### src/rtl/usb_frame_timer.sv
// USB frame timer: generates the SOF tick, the wrapping frame number, the in-frame cycle
// position and the end-of-frame guard flag. The period is trimmed at each frame start.
module usb_frame_timer #(
    parameter int CLK_PER_FRAME = 48000,
    parameter int FRAME_W       = 11,
    parameter int TRIM_W        = 8,
    parameter int EOF_GUARD     = 32,
    parameter int CNT_W         = $clog2(CLK_PER_FRAME + 2**(TRIM_W-1))
) (
    input  logic               clk,
    input  logic               reset,
    input  logic               en,
    input  logic               clr,
    input  logic               load,
    input  logic [FRAME_W-1:0] load_frame,
    input  logic [TRIM_W-1:0]  trim,
    output logic               sof_tick,
    output logic [FRAME_W-1:0] frame_num,
    output logic [CNT_W-1:0]   cyc_cnt,
    output logic               near_eof,
    output logic               running
);
    typedef enum logic {
        IDLE = 1'b0,
        RUN  = 1'b1
    } state_t;

    localparam logic [CNT_W:0] NOMINAL = (CNT_W+1)'(CLK_PER_FRAME);
    localparam logic [CNT_W:0] GUARD   = (CNT_W+1)'(EOF_GUARD);
    localparam logic [CNT_W:0] ONE     = (CNT_W+1)'(1);

    state_t             state_reg, state_next;
    logic               sof_reg, sof_next;
    logic [FRAME_W-1:0] frame_reg, frame_next;
    logic [CNT_W-1:0]   cyc_reg, cyc_next;
    logic [CNT_W:0]     period_reg, period_next;
    logic [CNT_W:0]     trim_ext;
    logic [CNT_W:0]     period_trimmed;
    logic               frame_end;

    // Sign-extend the trim to the one-bit-wider period arithmetic width.
    genvar gi;
    generate
        for (gi = 0; gi <= CNT_W; gi++) begin : g_trim_sext
            if (gi < TRIM_W) begin : g_low
                assign trim_ext[gi] = trim[gi];
            end else begin : g_high
                assign trim_ext[gi] = trim[TRIM_W-1];
            end
        end
    endgenerate

    assign period_trimmed = NOMINAL + trim_ext;
    assign frame_end      = ({1'b0, cyc_reg} == period_reg - ONE);

    always_ff @(posedge clk or posedge reset) begin
        if (reset) begin
            state_reg  <= IDLE;
            sof_reg    <= 1'b0;
            frame_reg  <= '0;
            cyc_reg    <= '0;
            period_reg <= NOMINAL;
        end else begin
            state_reg  <= state_next;
            sof_reg    <= sof_next;
            frame_reg  <= frame_next;
            cyc_reg    <= cyc_next;
            period_reg <= period_next;
        end
    end

    always_comb begin
        state_next  = state_reg;
        sof_next    = 1'b0;
        frame_next  = frame_reg;
        cyc_next    = cyc_reg;
        period_next = period_reg;

        // A load overrides the increment, so a coincident SOF carries load_frame.
        if (load) begin
            frame_next = load_frame;
        end

        if (clr) begin
            state_next = IDLE;
            cyc_next   = '0;
            frame_next = '0;
        end else begin
            case (state_reg)
                IDLE: begin
                    if (en) begin
                        state_next  = RUN;
                        sof_next    = 1'b1;
                        cyc_next    = '0;
                        period_next = period_trimmed;
                    end
                end
                RUN: begin
                    if (en) begin
                        if (frame_end) begin
                            sof_next    = 1'b1;
                            cyc_next    = '0;
                            period_next = period_trimmed;
                            if (!load) begin
                                frame_next = frame_reg + 1'b1;
                            end
                        end else begin
                            cyc_next = cyc_reg + 1'b1;
                        end
                    end
                end
                default: state_next = IDLE;
            endcase
        end
    end

    assign sof_tick  = sof_reg;
    assign frame_num = frame_reg;
    assign cyc_cnt   = cyc_reg;
    assign running   = (state_reg == RUN);
    // Decoded from registers only, so it holds its value while paused.
    assign near_eof  = (state_reg == RUN) && ({1'b0, cyc_reg} >= period_reg - GUARD);

endmodule

### config.mk
export PLATFORM = ihp-sg13g2
export DESIGN_NAME = usb_frame_timer
export DESIGN_NICKNAME = d
export VERILOG_FILES = /design/src/rtl/usb_frame_timer.sv
export SDC_FILE = /design/constraint.sdc
export NUM_CORES = 1
export LEC_CHECK = 0
export ABC_AREA = 0
export BUFFER_PORTS_ARGS = -buffer_cell sg13g2_buf_2
export CAP_MARGIN = 15
export CORE_ASPECT_RATIO = 1.1
export CORE_UTILIZATION = 50
export DETAILED_ROUTE_END_ITERATION = 6
export PLACE_DENSITY = 0.71
export SLEW_MARGIN = 20
export SYNTH_ARGS = -nofsm -noshare
export SYNTH_HDL_FRONTEND = slang
export SYNTH_SLANG_ARGS = --single-unit
### constraint.sdc
create_clock -name clk -period 1.7 [get_ports clk]
set_clock_uncertainty 0.05 [all_clocks]
set_input_delay 0.34 -clock clk [delete_from_list [all_inputs] [get_ports clk]]
set_output_delay 0.34 -clock clk [all_outputs]
set_load 0.03 [all_outputs]
==> qor.yml, run 1 <==
outcome:
  status: "complete, no violations"
drt:
  wl_per_cell_um: 25.1
  vias: 2650
  wl_metal2_um: 5430
  drc: 0
  routed_wl_um: 10300
  wl_metal3_um: 4370
  route.metal4.wl_um: 449
  first_pass_iters: 4
  via_per_inst: 6.48
  ant_nets: 0
  drt-initial-drc-count: 237
synthesis:
  syn_nets: 335
  synthXorXnorAreaFrac_pct: 5.91
  synth_mux_area_share_pct: 3.97
  synthesis.area_um2: 4670
  syn_avg_cell_area_um2: 15.0
  netlist_instances: 311
  synth_compound_area_share_pct: 13.7
  ys_warn_count: 1
  yosysSeqAreaShare_pct: 38.8
  synthSimpleGateAreaFrac_pct: 30.9
  yosysUniqueCellTypes: 31
  synth_comb_area_leader: "simple AND/OR/NAND/NOR gates"
  yosys.area.top_type: "dfrbpq_1"
  synth_ff_type: "dfrbpq_1"
  synth_top_area_share_pct: 38.8
  ys_ff_latch: 37
  synth.area.top_cells: "dfrbpq_1 (39%), o21ai_1 (5.4%), nand3_1 (4.5%)"
die:
  coreArea_um2: 9010
  rows: 26
  well_tap_count: 0
  die_w_um: 127
  die_area_um2: 17300
  boundaryPins: 54
  start_util_pct: 51.8
  die_h_um: 136
global_routing:
  overflow: 0
  grt_pass1_vias: 2621
  grt_start_max_net_pins: 9
  grt_pass1_wl_um: 16500
  antenna_found_initial: 0
  grtUsageTotal_pct: 8.51
pwr:
  power.leakage_nw: 241
  p_comb_share_pct: 17.6
  seq_power_share_pct: 62.8
  p_int_w: 0.00161
  vdd_drop_max_uv: 2550
  power_frac_clock_pct: 19.6
  power_w: 0.00206
  swShare_pct: 21.9
  p_per_area_nw_per_um2: 373
  p_sw_w: 0.000451
worst_hold_path:
  hold_class: "in -> reg"
  timing.hold.worst_path_depth: 2
  hp-start: "clr"
  whs_endpoint: "cyc_cnt[14]$_DFFE_PP0P_"
sta:
  final_hold_viol_count: 0
  setup_violations: 0
  fin_tns_setup_ps: 0
  worst_pin_slew_ps: 284
  drv_fanout: 0
  finalCriticalPeriod_ps: 1610
  layout_setup_ws_ps: 91.2
  rsz0062_at_grt: "true"
  slew_headroom_pct: 88.7
  fmax_mhz: 622
  final_max_slew_viol_count: 0
  fin_crit_sh_pct: 94.6
worst_setup_path:
  rr_startpoint: "period_reg[7]$_DFFE_PP1P_"
  end_kind: "flip-flop"
  crit_top_cell: "buf_1"
  crit_slowest_cell: "dfrbpq_1"
  cp_slowest_stage_delay_ps: 280
  reg2reg_slack_ps: 90
  cp.arrival_ps: 1670
  cp_top_family: "simple AND/OR/NAND/NOR gates"
  rr_endpoint: "frame_num[0]$_DFF_PP0_"
  r2r_cells: 8
  crit_fanout: 8
  critical_path.cell_chain: "nand2_1 -> o21ai_1 -> and4_1 -> buf_1 -> nand4_1 -> buf_1 -> or4_1 -> and3_1"
  critPathKind: "reg -> reg"
  crit_buf_inv: 2
  startpoint_type: "flip-flop"
  cp.required_ps: 1760
place:
  portBuffers: 53
  place_hpwl_um: 8030
  gp_congestion: 0.522
  dp_worst_setup_slack_ps: 82.6
  place_area_um2: 5260
layout:
  drive_above_1_share_pct: 22.5
  nets: 432
  seq_area_um2: 1820
  syn_to_final_growth_pct: 18.4
  largest_reg_flops: 16
  multi_input_area_um2: 2560
  n_fill_cell: 512
  post-route-cell-area_um2: 5520
  diodes: 0
flow_run:
  max_cap_viol_count: 0
clock_tree:
  h-tree-depth: 3
  clock-sinks: 37
  clock-root-buffer: "buf_4"
  clkLatencyLatePin_ps: 230
  clk_pin_slew_ps: 40
  cts_tree: "done"
  cts_inserted_buffers: 9
  clock_path_buffers: 2
==> per-stage QoR <==
step | cells | hold slack, ps | utilization [%]
finish | 409 | 230 | 61.3
global placement | 388 | 289 | 58.4
CTS | 400 | 226 | 60.0
global route | 409 | 225 | 61.3
detailed placement | 388 | 295 | 58.4
floorplan | 311 | 275 | -
==> synth_stat cells (all sizes together), types with 8 or more instances <==
cell	count
or4	8
nor3	15
xor2	9
a22oi	9
nand2b	9
nand2	19
nand3	23
xnor2	10
nor2	19
inv	20
mux2	10
a21oi	21
and4	8
dfrbpq	37
nand4	8
buf	18
o21ai	28
and3	9
==> worst register-to-register path, stage delays in order (launching register included) <==
cell      delay [ps]
dfrbpq_1         280
nand2_1           90
o21ai_1          140
and4_1           200
buf_1            140
nand4_1          120
buf_1            190
or4_1            190
and3_1            90
==> cells in the final DEF, fill, tap and decap left out, types with 2 or more instances in the layout <==
cell type,Yosys,layout
a21oi_1,11,10
a21oi_2,10,11
a221oi_1,3,3
a22oi_1,9,9
and2_1,2,2
and3_1,9,9
and4_1,8,8
buf_1,9,41
buf_2,2,60
buf_4,5,12
dfrbpq_1,37,33
dfrbpq_2,0,4
inv_1,20,23
mux2_1,8,8
mux2_2,2,2
nand2_1,19,19
nand2b_1,9,9
nand3_1,23,23
nand3b_1,7,7
nand4_1,8,8
nor2_1,19,19
nor2b_1,7,6
nor3_1,14,14
nor4_1,6,5
o21ai_1,28,28
or2_1,4,4
or3_1,2,2
or4_1,8,8
xnor2_1,10,10
xor2_1,9,9
==> how the worst max path moves through the flow <==
stage | startpoint | endpoint | slack, ps | cells after the start
floorplan | cyc_cnt[2]$_DFFE_PP0P_ | period_reg[5]$_DFFE_PP0P_ | 240 | 8
global placement | period_reg[1]$_DFFE_PP0P_ | frame_num[3]$_DFF_PP0_ | 110 | 8
detailed placement | period_reg[1]$_DFFE_PP0P_ | frame_num[5]$_DFF_PP0_ | 80 | 9
CTS | period_reg[6]$_DFFE_PP0P_ | near_eof | 1 | 8
global route | period_reg[0]$_DFFE_PP0P_ | near_eof | -60 | 7
finish | period_reg[7]$_DFFE_PP1P_ | frame_num[0]$_DFF_PP0_ | 90 | 8
==> power groups by stage <==
stage | logic (W) | registers [W] | clock network [W]
detailed placement | 0.000338 | 0.00131 | 0
floorplan | 0.000217 | 0.00132 | 0
CTS | 0.000340 | 0.00129 | 0.000419
global placement | 0.000333 | 0.00130 | 0
finish | 0.000363 | 0.00129 | 0.000404
global route | 0.000397 | 0.00130 | 0.000452
==> routing by layer <==
metal   part of all wire [%]  track usage (%)  up-vias
Metal5                     0                0        -
Metal3                    43             12.1       83
Metal1                     -                -     1343
Metal4                   4.4           0.0280        0
Metal2                    53             23.5     1224
==> logic make-up after synthesis <==
| kind of cell | after synthesis |
|---|---|
| AO/OA/AOI/OAI | 61 |
| XOR/XNOR | 19 |
| buffers and inverters | 38 |
| flip-flops | 37 |
| multiplexers | 10 |
| AND/OR/NAND/NOR | 146 |
==> layout make-up <==
class	instances	area share, %
clock buffer	9	2.37
clock inverter	3	0.296
inverter	20	1.97
multi-input combinational	236	46.4
sequential	37	33.0
timing repair buffer	104	16.0
==> repair_timing <==
item                       4_1_cts  5_1_grt
gates resized for setup          0       11
setup endpoints to repair        0        8
hold buffers                     0        0
setup buffers                    0        9
Note: power is estimated with default switching activity, not from simulation.
==> run 2, diff against run 1 <==
clock period = 2 ns   (was 1.7 ns; I/O delays follow)
==> qor.yml, run 2 (synthesis results as in run 1) <==
outcome:
  status: "complete, no violations"  # unchanged
worst_setup_path:
  crit_fanout: 8  # unchanged
  cp.arrival_ps: 1320  # was 1670 ps
  r2r_cells: 8  # unchanged
  critPathKind: "reg -> out"  # was reg -> reg
  rr_endpoint: "frame_num[3]$_DFF_PP0_"  # was frame_num[0]$_DFF_PP0_
  cp_top_family: "compound AO/OA/AOI/OAI gates"  # was simple AND/OR/NAND/NOR gates
  cp_slowest_stage_delay_ps: 280  # about the same
  crit_slowest_cell: "dfrbpq_1"  # unchanged
  crit_buf_inv: 1  # was 2
  cp.required_ps: 1550  # was 1760 ps
  reg2reg_slack_ps: 240  # was 90 ps
  critical_path.cell_chain: "nand2b_1 -> a221oi_1 -> o21ai_1 -> a21oi_1 -> o21ai_1 -> a21oi_1 -> buf_2"  # was nand2_1 -> o21ai_1 -> and4_1 -> buf_1 -> nand4_1 -> buf_1 -> or4_1 -> and3_1
  rr_startpoint: "period_reg[5]$_DFFE_PP0P_"  # was period_reg[7]$_DFFE_PP1P_
  end_kind: "primary output"  # was flip-flop
  startpoint_type: "flip-flop"  # unchanged
drt:
  drt-initial-drc-count: 253  # was 237
  route.metal4.wl_um: 297  # was 449 µm
  drc: 0  # unchanged
  wl_metal2_um: 5410  # was 5430 µm
  vias: 2579  # was 2,650
  ant_nets: 0  # unchanged
  wl_metal3_um: 4190  # was 4370 µm
  via_per_inst: 6.60  # was 6.48
  routed_wl_um: 9910  # was 10,300 µm
  first_pass_iters: 4  # unchanged
  wl_per_cell_um: 25.3  # was 25.1 µm
pwr:
  p_comb_share_pct: 15.7  # was 17.6%
  p_per_area_nw_per_um2: 323  # was 373 nW/µm²
  seq_power_share_pct: 64.2  # was 62.8%
  p_int_w: 0.00135  # was 0.00161 W
  p_sw_w: 0.000379  # was 0.000451 W
  vdd_drop_max_uv: 4630  # was 2550 µV
  power_frac_clock_pct: 20.2  # was 19.6%
  swShare_pct: 22.0  # was 21.9%
  power.leakage_nw: 249  # was 241 nW
sta:
  finalCriticalPeriod_ps: 1770
  fin_tns_setup_ps: 0  # unchanged
  fin_crit_sh_pct: 88.5
  setup_violations: 0  # unchanged
  final_max_slew_viol_count: 0  # unchanged
  final_hold_viol_count: 0  # unchanged
  drv_fanout: 0  # unchanged
  layout_setup_ws_ps: 230  # was 91.2 ps
  worst_pin_slew_ps: 379  # was 284 ps
  slew_headroom_pct: 84.9  # was 88.7%
  fmax_mhz: 565
  rsz0062_at_grt: "false"  # was true
layout:
  n_fill_cell: 518  # was 512
  diodes: 0  # unchanged
  nets: 414  # was 432
  seq_area_um2: 1810  # was 1820 µm²
  syn_to_final_growth_pct: 14.7  # was 18.4%
  final_common_cell: "buf_2"  # unchanged
  final_cell_mix: "buf_2 (56), dfrbpq_1 (37), buf_1 (29)"  # was buf_2 (60), buf_1 (41), dfrbpq_1 (33)
  post-route-cell-area_um2: 5350  # was 5520 µm²
  multi_input_area_um2: 2540  # was 2560 µm²
  drive_above_1_share_pct: 20.2  # was 22.5%
  largest_reg_flops: 16  # unchanged
clock_tree:
  clkLatencyLatePin_ps: 230  # about the same
  clock-root-buffer: "buf_4"  # unchanged
  ctsResizeCount: 0  # unchanged
  clock_path_buffers: 2  # unchanged
  clock-sinks: 37  # unchanged
  cts_tree: "done"  # unchanged
  h-tree-depth: 3  # unchanged
  cts_inserted_buffers: 9  # unchanged
  ctsHoldBuffers: 0  # unchanged
  cts_setup_buffers: 0  # unchanged
  clk_pin_slew_ps: 40  # about the same
place:
  place_area_um2: 5170  # was 5260 µm²
  place_hpwl_um: 7550  # was 8030 µm
  portBuffers: 53  # unchanged
  gp_congestion: 0.522  # about the same
  dp_worst_setup_slack_ps: 199  # was 82.6 ps
die:
  coreArea_um2: 9010  # unchanged
  die_h_um: 136  # unchanged
  rows: 26  # unchanged
  well_tap_count: 0  # unchanged
  boundaryPins: 54  # unchanged
  die_area_um2: 17300  # unchanged
  die_w_um: 127  # unchanged
  start_util_pct: 51.8  # unchanged
worst_hold_path:
  whs_endpoint: "period_reg[2]$_DFFE_PP0P_"  # was cyc_cnt[14]$_DFFE_PP0P_
  hold_class: "in -> reg"  # unchanged
  hp-start: "trim[2]"  # was clr
  timing.hold.worst_path_depth: 2  # unchanged
global_routing:
  grt_start_max_net_pins: 9  # unchanged
  grt_pass1_vias: 2498  # was 2,621
  antenna_found_initial: 0  # unchanged
  grt_pass1_wl_um: 15600  # was 16,500 µm
  overflow: 0  # unchanged
  grtUsageTotal_pct: 8.16  # was 8.51%
flow_run:
  max_cap_viol_count: 0  # unchanged
[run 2: through the flow]
stage	std cells	util, %	hold WS, ps	power [W]
after floorplan	311	-	275	0.00131
after global placement	375	57.4	303	0.00138
after detailed placement	375	57.4	301	0.00138
after CTS	387	59.1	297	0.00173
after global routing	391	59.4	279	0.00180
final	391	59.4	307	0.00173
[run 2: area by class of cell]
| type | instances | area share (%) |
|---|---|---|
| repair buffers | 86 | 13.9 |
| clock buffers | 9 | 2.44 |
| flip-flops and latches | 37 | 33.9 |
| clock inverters | 3 | 0.305 |
| inverters | 20 | 2.03 |
| multi-input cells | 236 | 47.5 |
[run 2: how the worst max path moves through the flow]
stage,from,to,slack (ps),depth (start not counted)
finish,cyc_cnt[1]$_DFFE_PP0P_,near_eof,230,7
floorplan,cyc_cnt[7]$_DFFE_PP0P_,near_eof,530,7
CTS,period_reg[5]$_DFFE_PP0P_,period_reg[4]$_DFFE_PP0P_,170,7
global placement,period_reg[5]$_DFFE_PP0P_,period_reg[1]$_DFFE_PP0P_,260,7
detailed placement,period_reg[5]$_DFFE_PP0P_,period_reg[4]$_DFFE_PP0P_,200,7
global route,period_reg[5]$_DFFE_PP0P_,frame_num[10]$_DFF_PP0_,60,8
[run 2: metal layers]
| metal | part of all wire [%] | vias up | global-route usage [%] |
|---|---|---|---|
| Metal5 | 0.081 | - | 0 |
| Metal4 | 3.0 | 2 | 0 |
| Metal3 | 42 | 77 | 12.0 |
| Metal2 | 55 | 1198 | 22.0 |
| Metal1 | - | 1302 | - |
[run 2: power by group through the flow]
| stage | combinational [W] | sequential [W] | clock [W] |
|---|---|---|---|
| 3_3_place_gp | 0.000261 | 0.00112 | 0 |
| 6_report | 0.000271 | 0.00111 | 0.000348 |
| 4_1_cts | 0.000267 | 0.00111 | 0.000361 |
| 2_1_floorplan | 0.000184 | 0.00112 | 0 |
| 5_1_grt | 0.000297 | 0.00111 | 0.000394 |
| 3_5_place_dp | 0.000265 | 0.00112 | 0 |
==> run 3, diff against run 2 <==
CORE_ASPECT_RATIO = not set   (was 1.1)
==> qor.yml, run 3 (synthesis results as in run 1) <==
clock_tree:
  h-tree-depth: 3  # unchanged
  clk_pin_slew_ps: 40  # about the same
  clock_path_buffers: 2  # unchanged
  cts_inserted_buffers: 9  # unchanged
  clock-root-buffer: "buf_4"  # unchanged
  ctsResizeCount: 0  # unchanged
  clkLatencyLatePin_ps: 230  # about the same
  cts_tree: "done"  # unchanged
  ctsHoldBuffers: 0  # unchanged
  clock-sinks: 37  # unchanged
  cts_setup_buffers: 0  # unchanged
place:
  portBuffers: 53  # unchanged
  gp_congestion: 0.481  # was 0.522
  place_hpwl_um: 7890  # was 7550 µm
  dp_worst_setup_slack_ps: 290  # was 199 ps
  dp.cells: 377  # was 375
worst_hold_path:
  timing.hold.worst_path_depth: 1  # was 2
  hold_class: "reg -> reg"  # was in -> reg
  whs_endpoint: "period_reg[0]$_DFFE_PP0P_"  # was period_reg[2]$_DFFE_PP0P_
  hp-start: "period_reg[0]$_DFFE_PP0P_"  # was trim[2]
worst_setup_path:
  reg2reg_slack_ps: 260  # was 240 ps
  startpoint_type: "flip-flop"  # unchanged
  critPathKind: "reg -> reg"  # was reg -> out
  r2r_cells: 7  # was 8
  cp.required_ps: 2060  # was 1550 ps
  cp.arrival_ps: 1800  # was 1320 ps
  end_kind: "flip-flop"  # was primary output
  crit_fanout: 8  # unchanged
  rr_endpoint: "period_reg[5]$_DFFE_PP0P_"  # was frame_num[3]$_DFF_PP0_
  rr_startpoint: "period_reg[5]$_DFFE_PP0P_"  # unchanged
die:
  rows: 25  # was 26
  die_h_um: 132  # was 136 µm
  boundaryPins: 54  # unchanged
  die_w_um: 132  # was 127 µm
  well_tap_count: 0  # unchanged
  start_util_pct: 51.4  # was 51.8%
  die_area_um2: 17300  # about the same
  coreArea_um2: 9070  # was 9010 µm²
sta:
  layout_setup_ws_ps: 262  # was 230 ps
  worst_pin_slew_ps: 386  # was 379 ps
  fin_crit_sh_pct: 86.9  # was 88.5%
  final_hold_viol_count: 0  # unchanged
  finalCriticalPeriod_ps: 1740  # was 1770 ps
  slew_headroom_pct: 84.6  # was 84.9%
  fmax_mhz: 575  # was 565 MHz
  drv_fanout: 0  # unchanged
  setup_violations: 0  # unchanged
  final_max_slew_viol_count: 0  # unchanged
  rsz0062_at_grt: "false"  # unchanged
  fin_tns_setup_ps: 0  # unchanged
pwr:
  p_per_area_nw_per_um2: 322  # was 323 nW/µm²
  vdd_drop_max_uv: 3120  # was 4630 µV
  power.leakage_nw: 258  # was 249 nW
global_routing:
  overflow: 0  # unchanged
  grt_pass1_vias: 2500  # was 2,498
  grt_start_max_net_pins: 9  # unchanged
  grtUsageTotal_pct: 8.23  # was 8.16%
  antenna_found_initial: 0  # unchanged
  grt_pass1_wl_um: 16000  # was 15,600 µm
drt:
  drc: 0  # unchanged
  via_per_inst: 6.40  # was 6.60
  drt-initial-drc-count: 180  # was 253
  first_pass_iters: 4  # unchanged
  ant_nets: 0  # unchanged
  vias: 2488  # was 2,579
  routed_wl_um: 10000  # was 9910 µm
  wl_per_cell_um: 25.8  # was 25.3 µm
layout:
  drive_above_1_share_pct: 19.5  # was 20.2%
  syn_to_final_growth_pct: 14.0  # was 14.7%
  final_cell_mix: "buf_2 (54), dfrbpq_1 (37), buf_1 (30)"  # was buf_2 (56), dfrbpq_1 (37), buf_1 (29)
  layout.cells.non_filler: 389  # was 391
  diodes: 0  # unchanged
  largest_reg_flops: 16  # unchanged
  nets: 412  # was 414
  final_common_cell: "buf_2"  # unchanged
  n_fill_cell: 515  # was 518
flow_run:
  max_cap_viol_count: 0  # unchanged
outcome:
  status: "complete, no violations"  # unchanged
==> run 3: cell types whose count changed in the layout (fill, tap and decap cells not counted) <==
cell / previous run / this run
buf_8: 1 / 0
buf_1: 29 / 30
buf_2: 56 / 54
==> run 3: report_power, final <==
part / switching (W) / internal [W]
Clock: 0.000169 / 0.000169
Combinational: 0.000154 / 0.000117
Sequential: 0.0000464 / 0.00106
==> run 3: worst max-delay path by stage <==
stage                         startpoint                        end  slack (ps)  depth (start not counted)
2_1_floorplan     cyc_cnt[7]$_DFFE_PP0P_                   near_eof         530                          7
3_3_place_gp   period_reg[5]$_DFFE_PP0P_  period_reg[5]$_DFFE_PP0P_         330                          7
6_report       period_reg[5]$_DFFE_PP0P_  period_reg[5]$_DFFE_PP0P_         260                          7
4_1_cts           cyc_cnt[1]$_DFFE_PP0P_                   near_eof         240                          7
5_1_grt           cyc_cnt[1]$_DFFE_PP0P_                   near_eof          90                          7
3_5_place_dp   period_reg[5]$_DFFE_PP0P_  period_reg[5]$_DFFE_PP0P_         290                          7
==> run 3: metal layers <==
metal	wire length (µm)	vias to the layer above	track usage, %
Metal1	-	1298	-
Metal2	5320	1145	21.1
Metal3	4460	45	12.7
Metal4	252	0	0.191
Metal5	0	-	0
==> run 3: layout make-up <==
class / count / area [µm²] / share of cell area, %
repair buffers: 84 / 708 / 13.3
inverters: 20 / 109 / 2.05
multi-input cells: 236 / 2540 / 47.8
flip-flops and latches: 37 / 1810 / 34.1
clock buffers: 9 / 131 / 2.46
clock inverters: 3 / 16.3 / 0.307
==> run 3: worst max-delay path: stages, from the launching register on <==
cell and delay (ps):
dfrbpq_1 240, or2_1 160, o21ai_1 130, and4_1 250
nand4_1 140, o21ai_1 190, buf_1 240, mux2_2 220
==> run 3: metrics by stage <==
stage | total power, W | cell area, µm² | hold slack (ps) | utilization (%)
global route | 0.00179 | 5320 | 281 | 58.6
finish | 0.00171 | 5320 | 314 | 58.6
global placement | 0.00138 | 5170 | 299 | 57.0
floorplan | 0.00131 | 4670 | 275 | -
detailed placement | 0.00139 | 5170 | 307 | 57.0
CTS | 0.00172 | 5320 | 299 | 58.6
